--- config.mk ---
export PLATFORM = ihp-sg13g2
export DESIGN_NAME = score_display_ctrl
export DESIGN_NICKNAME = d
export VERILOG_FILES = /design/src/rtl/score_display_ctrl.sv
export SDC_FILE = /design/constraint.sdc
export NUM_CORES = 1
export LEC_CHECK = 0
export ABC_AREA = 1
export BUFFER_PORTS_ARGS = -buffer_cell sg13g2_buf_2
export CORE_MARGIN = 35
export CORE_UTILIZATION = 55
export DETAILED_ROUTE_END_ITERATION = 12
export GPL_TIMING_DRIVEN = 0
export PLACE_DENSITY = 0.83
export SLEW_MARGIN = 20
export SYNTH_ARGS = -nofsm -noshare
export SYNTH_HDL_FRONTEND = slang
export SYNTH_SLANG_ARGS = --single-unit
--- constraint.sdc ---
create_clock -name clk -period 4.4 [get_ports clk]
set_clock_uncertainty 0.2 [all_clocks]
set_input_delay 0.22 -clock clk [delete_from_list [all_inputs] [get_ports clk]]
set_output_delay 0.22 -clock clk [all_outputs]
set_load 0.02 [all_outputs]
--- src/rtl/score_display_ctrl.sv ---
// Digit sequencer for the 4-digit 7-segment driver: mux strobe, sequential BCD conversion, score/message arbitration.
// Optional message blinking is built when SCORE_DISP_FLASH_EN is defined.
module score_display_ctrl #(
  parameter int MUX_DIV    = 100000,
  parameter int HOLD_TICKS = 500
) (
  input  logic        clk,
  input  logic        rst,
  input  logic [13:0] score,
  input  logic        score_valid,
  input  logic        msg_req,
  input  logic [15:0] msg_code,
  output logic        msg_ack,
  output logic        busy,
  output logic        mux_clk,
  output logic [3:0]  val1,
  output logic [3:0]  val2,
  output logic [3:0]  val3,
  output logic [3:0]  val4
);

  localparam int CNT_W  = (MUX_DIV > 2) ? $clog2(MUX_DIV) : 1;
  localparam int HOLD_W = $clog2(HOLD_TICKS + 1);

  typedef enum logic [1:0] {IDLE, CONV, LOAD} state_t;

  function automatic logic [13:0] sat_score(input logic [13:0] s);
    return (s > 14'd9999) ? 14'd9999 : s;
  endfunction

  // one double-dabble iteration on {bcd[15:0], bin[13:0]}
  function automatic logic [29:0] dd_step(input logic [29:0] s);
    logic [29:0] t;
    t = s;
    for (int i = 0; i < 4; i++) begin
      if (t[14+4*i +: 4] >= 4'd5) t[14+4*i +: 4] = t[14+4*i +: 4] + 4'd3;
    end
    return {t[28:0], 1'b0};
  endfunction

  function automatic logic [15:0] blank_lz(input logic [15:0] b);
    logic [15:0] r;
    r = b;
    if (b[15:12] == 4'd0) begin
      r[15:12] = 4'hF;
      if (b[11:8] == 4'd0) begin
        r[11:8] = 4'hF;
        if (b[7:4] == 4'd0) r[7:4] = 4'hF;
      end
    end
    return r;
  endfunction

  logic [CNT_W-1:0] cnt_p0, cnt_nx;

  always_comb begin
    cnt_nx = (cnt_p0 == CNT_W'(MUX_DIV - 1)) ? '0 : cnt_p0 + 1'b1;
  end

  always_ff @(posedge clk) begin
    if (rst) begin
      cnt_p0  <= '0;
      mux_clk <= 1'b0;
    end else begin
      cnt_p0  <= cnt_nx;
      mux_clk <= (cnt_nx == CNT_W'(MUX_DIV - 1));
    end
  end

  state_t        state_p0, state_nx;
  logic [3:0]    iter_p0;
  logic [29:0]   shreg_p0;
  logic [15:0]   score_bcd_p1;
  logic          pend_vld_p0;
  logic [13:0]   pend_score_p0;
  logic          start, shift_en, load_en;
  logic [13:0]   start_val;

  always_comb begin
    state_nx  = state_p0;
    start     = 1'b0;
    shift_en  = 1'b0;
    load_en   = 1'b0;
    start_val = sat_score(score_valid ? score : pend_score_p0);
    case (state_p0)
      IDLE: if (score_valid || pend_vld_p0) begin
        start    = 1'b1;
        state_nx = CONV;
      end
      CONV: begin
        shift_en = 1'b1;
        if (iter_p0 == 4'd13) state_nx = LOAD;
      end
      LOAD: begin
        load_en  = 1'b1;
        state_nx = IDLE;
      end
      default: state_nx = IDLE;
    endcase
  end

  always_ff @(posedge clk) begin
    if (rst) begin
      state_p0     <= IDLE;
      iter_p0      <= 4'd0;
      busy         <= 1'b0;
      pend_vld_p0  <= 1'b0;
      score_bcd_p1 <= 16'd0;
    end else begin
      state_p0 <= state_nx;
      busy     <= (state_nx != IDLE);
      if (start) iter_p0 <= 4'd0;
      else if (shift_en) iter_p0 <= iter_p0 + 4'd1;
      if (load_en) score_bcd_p1 <= shreg_p0[29:14];
      // a request arriving mid-conversion overwrites any earlier one
      if (state_p0 != IDLE && score_valid) pend_vld_p0 <= 1'b1;
      else if (start) pend_vld_p0 <= 1'b0;
    end
  end

  always_ff @(posedge clk) begin
    if (start) shreg_p0 <= {16'd0, start_val};
    else if (shift_en) shreg_p0 <= dd_step(shreg_p0);
    if (state_p0 != IDLE && score_valid) pend_score_p0 <= score;
  end

  logic              active_p0;
  logic [HOLD_W-1:0] hold_p0;
  logic [15:0]       msg_p0;

  always_ff @(posedge clk) begin
    if (rst) begin
      msg_ack   <= 1'b0;
      active_p0 <= 1'b0;
      hold_p0   <= '0;
    end else begin
      msg_ack <= msg_req;
      if (msg_req) begin
        active_p0 <= 1'b1;
        hold_p0   <= HOLD_W'(HOLD_TICKS);
      end else if (active_p0 && mux_clk) begin
        hold_p0 <= hold_p0 - 1'b1;
        if (hold_p0 == HOLD_W'(1)) active_p0 <= 1'b0;
      end
    end
  end

  always_ff @(posedge clk) begin
    if (msg_req) msg_p0 <= msg_code;
  end

  logic blank_all;
`ifdef SCORE_DISP_FLASH_EN
  logic [6:0] flash_p0;

  always_ff @(posedge clk) begin
    if (rst) flash_p0 <= 7'd0;
    else if (msg_req) flash_p0 <= 7'd0;
    else if (active_p0 && mux_clk) flash_p0 <= flash_p0 + 7'd1;
  end

  assign blank_all = flash_p0[6];
`else
  assign blank_all = 1'b0;
`endif

  // output register stage
  logic [15:0] disp_nx;

  always_comb begin
    if (!active_p0) disp_nx = blank_lz(score_bcd_p1);
    else if (blank_all) disp_nx = 16'hFFFF;
    else disp_nx = msg_p0;
  end

  always_ff @(posedge clk) begin
    if (rst) begin
      {val1, val2, val3, val4} <= 16'hFFF0;
    end else begin
      {val1, val2, val3, val4} <= disp_nx;
    end
  end

endmodule

### Yosys cells after proc, flatten, opt, wreduce, memory -nomap -nowiden

Index checks and enable logic that the tools add are counted.

* register bits after elaboration: 129
* bits in latches: 0
* bits in writable memories: 0
* memory bits (read-only): 0
* input port bits: 34
* output and inout port bits: 19
* word-level logic and storage cells: 80
* memories: 0

* add/sub/neg operators: 7
* multiply operators: 0
* div/mod/pow operators: 0
* magnitude comparators: 5
* equality and inequality tests: 6
* shift operators: 0
* muxes and demuxes: 27
* bitwise logic cells: 0
* reductions and logical operators: 16

Operators with widths (number)
* $mux 14: 4
* $eq 17x17->1 const B: 2
* $mux 9: 2
* $add 17x1->17 const B: 1
* $mux 17: 1
* $ge 4x3->1 const B: 4
* $mux 16: 1
* $mux 4: 4
* $gt 14x14->1 const B: 1
* $add 4x2->4 const B: 3
* $logic_not 4->1: 3
* $mux 12: 1
* $reduce_bool 2->1: 6
* $eq 9x1->1 const B: 1
* $mux 1: 9
* $sub 9x1->9 const B: 1
* $mux 8: 1
* $add 4x1->4 const B: 1
* $eq 4x4->1 const B: 1
* $mux 2: 2
* $pmux 2 s2: 1
* $reduce_or 2->1: 2
* $add 3x2->3 const B: 1
* $mux 3: 1
* 6 further kinds: 7

### Longest topological paths before layout

Gate-level depths: netlist of run 1.

* depth after elaboration: 5
* depth in mapped cells: 11
* mapped depth without buffers: 11

### Worst setup path before layout of run 1

No wires, ideal clock.

* path type: reg-to-reg
* start: register cnt_p0[0]
* end: register mux_clk
* library setup time: 122 ps
* arrival: 1119 ps
* required time: 4078 ps
* slack: 2959 ps
* cell stages (with the launch flop): 11
* path buffers: 0
* clock period less this slack: 1441 ps
* path through: dfrbpq_1 nand2_2 nor2_2 nand4_1 nor3_2 nand3_1 nor3_2 nand2_1 nand2_1 nand3_1 nor2b_2

* longest elaborated chain between the ends: 3
* elaborated cells between the ends (all ways): 4
* classes of those cells: 1 x add/sub; 2 x eq/ne; 1 x mux

RTL lines
* start: declaration: RTL line 54 `logic [CNT_W-1:0] cnt_p0, cnt_nx;`
* start signal: assignment: RTL line 65 `cnt_p0 <= cnt_nx;`
* $add 17x1->17 / $eq 17x17->1 (equally long branches): RTL line 57 `cnt_nx = (cnt_p0 == CNT_W'(MUX_DIV - 1)) ? '0 : cnt_p0 + 1'b1;`
* $mux 17 *: RTL line 57
* $eq 17x17->1 *: RTL line 66 `mux_clk <= (cnt_nx == CNT_W'(MUX_DIV - 1));`
* end signal: assignment: RTL line 66
* end: declaration: RTL line 15 `output logic mux_clk,`

Every way passes the cells marked *; elsewhere a longest branch is shown, timed or not.
A chain may end at the register's enable or synchronous reset.

### Worst setup path in the final report of run 1

* start: register cnt_p0[0]
* end: register cnt_p0[16]

* longest elaborated chain between the ends: 2
* elaborated cells between the ends (all ways): 3
* classes of those cells: 1 x add/sub; 1 x eq/ne; 1 x mux

RTL lines (RTL line)
* $add 17x1->17 / $eq 17x17->1 (equally long branches): 57
* $mux 17 *: 57

Marked as above.

==> results of run 1 <==
stage by stage:
step	setup slack, ps	util
floorplan	2959	-
global placement	2793	0.6361
detailed placement	2676	0.6457
CTS	2651	0.7551
global route	2524	0.7551
finish	2652	0.7551
sequential cells by signal, indices dropped and copies added, names as in the netlist:
register       cells
pend_vld_p0        1
pend_score_p0     14
val4               4
mux_clk            1
score_bcd_p1      16
active_p0          1
msg_p0            16
val1               4
cnt_p0            17
iter_p0            4
val3               4
shreg_p0          30
msg_ack            1
busy               1
state_p0           2
val2               4
hold_p0            9
report_power, final:
group	switching [mW]	internal [mW]
clock	0.439	1.08
sequential	0.0456	1.73
combinational	0.178	0.113
total	0.663	2.92
cells by family after synthesis:
logic type | count (synthesis)
flip-flops | 129
AO/OA/AOI/OAI | 163
multiplexers | 4
buffers and inverters | 115
AND/OR/NAND/NOR | 230
other | 1
XOR/XNOR | 9
how the worst min path moves through the flow:
stage | start | end | slack, ps
2_1_floorplan | shreg_p0[13] | shreg_p0[13] | 70
3_3_place_gp | shreg_p0[13] | shreg_p0[14] | 80
3_5_place_dp | msg_p0[13] | msg_p0[13] | 90
4_1_cts | msg_req | msg_p0[9] | 70
5_1_grt | msg_req | msg_p0[9] | 80
6_report | msg_req | msg_p0[9] | 90
layout make-up:
| class | count | area [µm²] |
|---|---|---|
| fillers | 735 | 4623 |
| repair buffers | 108 | 1181 |
| flip-flops and latches | 129 | 6320 |
| plain buffers | 27 | 197.8 |
| multi-input cells | 406 | 3631 |
| clock buffers | 49 | 1504 |
| inverters | 88 | 479.0 |
| clock inverters | 1 | 5.443 |
| tie cells | 129 | 936.2 |
cells in the final DEF, fill, tap and decap left out, types with 3 or more instances in the layout:
cell type      instances
inv_1                 89
a22oi_1               22
buf_16                16
tiehi                129
nand2_2                3
nand3b_1               3
xnor2_1                7
a21oi_1               62
nor4_1                 5
buf_8                 33
nand4_1                7
dlygate4sd3_1         34
o21ai_1               76
nor2_1                78
nor2b_1                6
nor2_2                 3
dfrbpq_1             129
nor3_1                21
mux2_1                 4
nand3_1               13
nand2b_1              13
buf_1                 51
buf_2                 50
nand2_1               71
nor3_2                 4
critical path: stages (launching register included):
cell	delay, ps
dfrbpq_1	230
nand2_2	80
nor2_2	130
nand4_1	230
nor3_2	200
nand3_1	130
nor3_2	150
nand3_1	140
nand2_1	70
nor2b_2	100
metal layers:
metal,up-vias,global-route usage,wire length [µm]
Metal5,-,0,0
Metal4,0,0.002340,1124
Metal3,188,0.09898,9134
Metal2,2486,0.1876,12830
Metal1,2690,-,-
==> impl_metrics.tcl, run 1 <==
set metrics [dict create \
    ant_nets 0 \
    yosysMostFrequentCell "dfrbpq_1" \
    io_buffers 49 \
    place_hpwl_mm 15.43 \
    post-route-period-util 0.3973 \
    drv_cap 0 \
    cts_tree "done" \
    ff2ff_path_depth 9 \
    startpoint "cnt_p0[0]" \
    whs_ps 90.17 \
    r2r_slack_ps 2650 \
    clockBufferDepth 3 \
    synth_ff_type "dfrbpq_1" \
    drv_fanout 1 \
    synth_mux_area_frac 0.006825 \
    drc 0 \
    critPathRequiredTime_ps 4450 \
    design_area_um2 14250 \
    worst_slew_pin_slew_ps 312.7 \
    hold_viol_final 0 \
    fmaxAchievable_ghz 0.5721 \
    path_clk_slew_ps 20 \
    whs_path_depth 4 \
    via_per_inst 5.725 \
    wl_mm 23.09 \
    endpoint_kind "flip-flop" \
    syn2layout_area_growth_pct 34.04 \
    ys_seq_elements 129 \
    ys_top_cells_by_count "129 x dfrbpq_1, 88 x inv_1, 78 x nor2_1" \
    drt-pass1-iter-count 5 \
    cts_repair_resize_count 0 \
    htree_levels 5 \
    maxSlewViolCount 0 \
    crit_type "flip-flop to flip-flop" \
    ios 53 \
    irDropWorstVdd_uv 2071 \
    ys_seq_area_frac 0.5943 \
    r2r_start "cnt_p0[0]" \
    die_w_um 209.1 \
    die_h_um 209.1 \
    slew_headroom 0.8753 \
    synth_cell_types 27 \
    p_leak_nw 406.8 \
    violations "max-fanout violations" \
    ys_top_cells_by_area "dfrbpq_1 59%, o21ai_1 6.5%, nor2_1 5.3%" \
    vias 5364 \
    syn_area_um2 10630 \
    root_buffer "buf_8" \
    clk_latency_ps 370 \
    grt_overflow 0 \
    cts_hold_buf 34 \
    rsz0062_at_grt "no" \
    synthXorXnorAreaFrac 0.01229 \
    grt.total_usage 0.06980 \
    cts_buffers 49 \
    row_count 36 \
    layout-drive-gt1-share 0.1185 \
    place_area_um2 12190 \
    drt-wirelength-per-cell_um 24.64 \
    outcome "finished, violations left" \
    total_power_mw 3.581 \
    setup_viol 0 \
    setup.worst_path.end "cnt_p0[16]" \
    rr_endpoint "cnt_p0[16]" \
    p_per_area_nw_per_um2 251.2 \
    grt_max_degree 17 \
    nWellTaps 0 \
    core_um2 18880 \
    antennaDiodeCount 0 \
    nets 972 \
    numPlacedInstances 853 \
    synth_comb_area_leader "simple AND/OR/NAND/NOR gates" \
    dieArea_um2 43700 \
    fin_crit_ps 1748 \
    postCtsSetupRepairBufs 0 \
    antenna_found_initial 0 \
    yosys_warnings 1 \
    crit_arrival_ps 1800 \
    startpoint_type "flip-flop" \
    drt_iter0_drc 363 \
    avgSynthCellArea_um2 16.34 \
    grt_pass1_vias 5415 \
    hold_class "input port to flip-flop" \
    yosysTopAreaCellShare 0.5943 \
    yosys.area.top_type "dfrbpq_1" \
    critPathMaxFanout 5 \
    instances_no_fill 937 \
    yosys.area_share.simple 0.1783 \
    grt_pass1_wl_mm 36.19 \
    initial_core_util 0.5633 \
    cts.sinks 129 \
    postSynthCellCount 651 \
    tns_ps 0 \
    globalplace.congestion 0.5384 \
    synth_compound_area_frac 0.1439 \
]
No activity file was read; power rests on OpenSTA's default activity.
==> run 2: changes to the inputs <==
==> constraint.sdc (replaced) <==
create_clock -name clk -period 1.7 [get_ports clk]
set_clock_uncertainty 0.2 [all_clocks]
set_input_delay 0.085 -clock clk [delete_from_list [all_inputs] [get_ports clk]]
set_output_delay 0.085 -clock clk [all_outputs]
set_load 0.02 [all_outputs]
==> run 2 against run 1 <==
The flow finishes with violations (max-fanout violations, negative setup slack). Clock-buffer cell count did not move. Global-route usage barely moved. First-iteration DRC count rose by 7.7%. Die area did not move. Wire length rose by 1.4%. Clock power rose to 2.6 times the previous value. Sequential cell count did not move. Final cell count rose by 1.2%. Power rose to 2.6 times the previous value. Core utilization rose by 0.59 points. Sequential power rose to 2.6 times the previous value. Combinational power rose to 2.6 times the previous value. Largest power group unchanged.
==> impl_metrics.tcl, run 2 (synthesis gave the netlist of run 1 again) <==
set metrics [dict create \
    drt-pass1-iter-count 5 \
    drt_iter0_drc 391 \
    hold_viol_final 0 \
    p_leak_nw 405.8 \
    crit_type "flip-flop to flip-flop" \
    tns_ps -7.135 \
    row_count 36 \
    violations "max-fanout violations, negative setup slack" \
    regMostFlops "shreg_p0" \
    core_um2 18880 \
    initial_core_util 0.5633 \
    grt.metal4_usage 0.003217 \
    drt-wirelength-per-cell_um 24.69 \
    grt_max_degree 17 \
    dr_wl_metal3_mm 9.221 \
    cts_buffers 49 \
    dieArea_um2 43700 \
    grt.total_usage 0.06991 \
    cts.sinks 129 \
    drv_cap 0 \
    via_per_inst 5.766 \
    clockBufferDepth 3 \
    grt_pass1_wl_mm 36.22 \
    drc 0 \
    largest_register_ffs 30 \
    slew_headroom 0.8753 \
    syn2layout_area_growth_pct 35.08 \
    p_per_area_nw_per_um2 645.4 \
    fmaxAchievable_ghz 0.5858 \
    place_ws_ps -24.38 \
    fin_crit_ps 1707 \
    numPlacedInstances 853 \
    setup_slack_ps -7.135 \
    gr-usage-metal2 0.1866 \
    antenna_found_initial 0 \
    place_hpwl_mm 15.43 \
    ios 53 \
    startpoint_type "flip-flop" \
    ant_nets 0 \
    outcome "finished, violations left" \
    worst_slew_pin_slew_ps 312.7 \
    globalplace.congestion 0.5384 \
    routedLengthmetal2_mm 12.93 \
    total_power_mw 9.271 \
    drv_fanout 1 \
    io_buffers 49 \
    crit_arrival_ps 1750 \
    grt_pass1_vias 5445 \
    vias 5466 \
    maxSlewViolCount 0 \
    hold_class "input port to flip-flop" \
    busiest_layer "Metal2" \
    root_buffer "buf_8" \
    htree_levels 5 \
    die_w_um 209.1 \
    reg_top3 "shreg_p0 x30, cnt_p0 x17" \
    mostFrequentLayoutCells "129 x tiehi, 128 x dfrbpq_1, 89 x inv_1" \
    post-route-period-util 1.004 \
    critPathRequiredTime_ps 1750 \
    critPathMaxFanout 5 \
    die_h_um 209.1 \
    wl_metal4_mm 1.257 \
    setup_viol 1 \
    nWellTaps 0 \
    irDropWorstVdd_uv 5334 \
    endpoint_kind "flip-flop" \
    antennaDiodeCount 0 \
    path_clk_slew_ps 30 \
    clk_latency_ps 360 \
    final_common_cell "tiehi" \
    use_metal3 0.09944 \
    wl_mm 23.40 \
    layout-drive-gt1-share 0.1224 \
    grt_overflow 0 \
    instances_no_fill 948 \
    nets 983 \
    cts_tree "done" \
]
## run 2: changes by cell type in the layout (fill, tap and decap cells not counted), sizes merged
cell / change
buf: +9
dlygate4sd3: +2
## run 2: final cells by class
type	count	area (µm²)
Buffer	27	197.8
Clock buffer	49	1504
Clock inverter	1	5.443
Fill cell	705	4512
Inverter	88	479.0
Multi-Input combinational cell	406	3638
Sequential cell	129	6321
Tie cell	129	936.2
Timing Repair Buffer	119	1283
## run 2: through the flow
step                      hold slack, ps    util  cell area (µm²)
after global routing               65.39  0.7610            14360
after detailed placement           58.67  0.6457            12190
after CTS                          52.51  0.7576            14300
after floorplan                   -15.61       -            11560
final                              83.86  0.7610            14360
after global placement             51.92  0.6361            12010
## run 2: critical path, stage by stage (launching register included)
cell and delay [ps]:
dfrbpq_1 200, nand2_2 70, nor2_2 120, nand3_1 160
nor3_2 170, nand3_1 130, buf_1 120, nor3_2 110
nand3_1 140, nand2_1 70, nor2b_1 40, nor2b_2 80
## run 2: final timing paths
path / slack, ps / startpoint / cells after the start / to
setup / recovery: -7 / cnt_p0[2] / 11 / mux_clk
hold / removal: 80 / score[1] / 4 / pend_score_p0[1]
setup reg to reg: -7 / cnt_p0[2] / 11 / mux_clk
hold reg to reg: 100 / shreg_p0[2] / 2 / shreg_p0[2]
## run 2: routing by layer
metal | up-vias | share of wire
Metal5 | - | 0
Metal4 | 0 | 0.054
Metal3 | 223 | 0.39
Metal2 | 2526 | 0.55
Metal1 | 2717 | -
## run 2: power breakdown
part	internal, mW	switching, mW
registers	4.48	0.119
logic	0.296	0.463
clock network	2.78	1.13
## run 2: timing repair
action,CTS,global route
setup buffers,2,7
endpoints found under the setup margin,3,20
hold endpoints to repair,62,0
gates resized for setup,0,5
pin swaps,2,4
hold buffers,36,0
==> run 3: changes to the inputs <==
--- a/config.mk
+++ b/config.mk
@@ -9,9 +9,10 @@
 export BUFFER_PORTS_ARGS = -buffer_cell sg13g2_buf_2
 export CORE_MARGIN = 35
 export CORE_UTILIZATION = 55
+export CTS_BUF_LIST = sg13g2_buf_8
 export DETAILED_ROUTE_END_ITERATION = 12
 export GPL_TIMING_DRIVEN = 0
-export PLACE_DENSITY = 0.83
+export PLACE_DENSITY_LB_ADDON = 0.05
 export SLEW_MARGIN = 20
 export SYNTH_ARGS = -nofsm -noshare
 export SYNTH_HDL_FRONTEND = slang
==> run 3 against run 2 <==
Combinational power decreased by 4.6%. Non-clock buffer count rose by 5. Register-to-register slack better by 30 ps. Critical path depth unchanged. Die area is the same. Core utilization is 1.6 points lower. Global-route usage fell by 0.83 points. First-iteration DRC count shrank 30%. Wire length down 13%. Clock-buffer cell count is the same. Setup slack better by 32 ps. Sequential share of layout area rose by 0.98 points. The run ends with max-fanout violations unresolved.
==> impl_metrics.tcl, run 3 (synthesis gave the netlist of run 1 again) <==
set metrics [dict create \
    row_count 36 \
    antenna_found_initial 0 \
    p_per_area_nw_per_um2 597.2 \
    globalplace.congestion 0.5304 \
    setup_slack_ps 24.98 \
    busiest_layer "Metal2" \
    grt_pass1_vias 5179 \
    hold_viol_final 0 \
    ant_nets 0 \
    instances_no_fill 953 \
    dieArea_um2 43700 \
    post-route-period-util 0.9853 \
    startpoint_type "flip-flop" \
    grt_overflow 0 \
    outcome "finished, violations left" \
    cts.sinks 129 \
    fin_crit_ps 1675 \
    htree_levels 5 \
    root_buffer "buf_8" \
    path_clk_slew_ps 20 \
    clk_latency_ps 300 \
    grt.total_usage 0.06161 \
    drt-wirelength-per-cell_um 21.41 \
    numPlacedInstances 853 \
    place_ws_ps -22.61 \
    final_common_cell "tiehi" \
    fillers 789 \
    grt_pass1_wl_mm 32.20 \
    drv_fanout 1 \
    grt.metal4_usage 0 \
    ios 53 \
    maxSlewViolCount 0 \
    drt_iter0_drc 273 \
    endpoint_kind "flip-flop" \
    drt-pass1-iter-count 4 \
    use_metal3 0.09782 \
    grt_max_degree 17 \
    setup_viol 0 \
    drv_cap 0 \
    slew_headroom 0.8752 \
    clockBufferDepth 3 \
    crit_arrival_ps 1650 \
    crit_type "flip-flop to flip-flop" \
    syn2layout_area_growth_pct 32.26 \
    violations "max-fanout violations" \
    gr-usage-metal2 0.1544 \
    nWellTaps 0 \
    rsz0062_at_grt "yes" \
    place_hpwl_mm 15.03 \
    final-seq-area_um2 6327 \
    irDropWorstVdd_uv 4827 \
    critPathRequiredTime_ps 1680 \
    whs_ps 92.96 \
    core_um2 18880 \
    nets 988 \
    die_w_um 209.1 \
    total_power_mw 8.400 \
    vias 5136 \
    regMostFlops "shreg_p0" \
    critPathMaxFanout 5 \
    cts_buffers 49 \
    initial_core_util 0.5633 \
    largest_register_ffs 30 \
    multi_input_area_um2 3638 \
    wl_mm 20.40 \
    die_h_um 209.1 \
    worst_slew_pin_slew_ps 312.9 \
    layout-drive-gt1-share 0.1291 \
    via_per_inst 5.389 \
    hold_class "flip-flop to flip-flop" \
    fmaxAchievable_ghz 0.5970 \
    mostFrequentLayoutCells "129 x tiehi, 125 x dfrbpq_1, 88 x inv_1" \
    reg_top3 "shreg_p0 x30, cnt_p0 x17" \
    cts_tree "done" \
    antennaDiodeCount 0 \
    drc 0 \
    p_leak_nw 404.8 \
    io_buffers 49 \
]
## run 3: changes by cell type in the layout (fill, tap and decap cells not counted), sizes merged
cell  change
buf       +5
## run 3: final timing paths
kind,start,endpoint,slack [ps],cells past startpoint
worst min-delay path,shreg_p0[13],shreg_p0[13],90,2
worst min register to register,shreg_p0[13],shreg_p0[13],90,2
worst max register to register,cnt_p0[2],mux_clk,20,11
worst max-delay path,cnt_p0[2],mux_clk,20,11
## run 3: routing by layer
metal | share of wire | vias up | wire (µm)
Metal1 | - | 2723 | -
Metal2 | 0.55 | 2272 | 11140
Metal3 | 0.43 | 137 | 8682
Metal4 | 0.028 | 4 | 573
Metal5 | 0.000098 | - | 2
## run 3: area by class of cell
class,count,area share
inverters,88,0.03418
plain buffers,27,0.01406
flip-flops and latches,129,0.4498
multi-input cells,406,0.2586
repair buffers,124,0.09417
tie cells,129,0.06656
clock inverters,1,0.0003870
clock buffers,49,0.08217
## run 3: worst max-delay path, cell delays in order, from the launching register on
cell	delay, ps
dfrbpq_2	190
nand2_2	60
nor2_2	120
nand3_1	160
nor3_2	140
nand3_1	180
buf_1	120
nor3_2	110
nand3_1	110
nand2_1	60
nor2b_1	40
nor2b_2	80
## run 3: through the flow
stage / cell area, µm² / util / TNS [ps]
global placement: 12010 / 0.6361 / 0
finish: 14070 / 0.7451 / 0
global route: 14070 / 0.7451 / -159.3
detailed placement: 12190 / 0.6457 / -23.07
floorplan: 11560 / - / 0
CTS: 13950 / 0.7389 / 0
## run 3: power breakdown
part	internal (mW)	total [mW]	switching (mW)
Sequential	4.48	4.58	0.107
Clock	2.10	3.09	0.986
Combinational	0.298	0.725	0.428
Total	6.88	8.40	1.52
## run 3: repair_timing
item	in CTS	in global routing
endpoints found under the hold margin	53	0
hold buffers	36	0
setup buffers	1	13
setup endpoints to repair	8	20
resized for setup	1	10
pin swaps	0	6
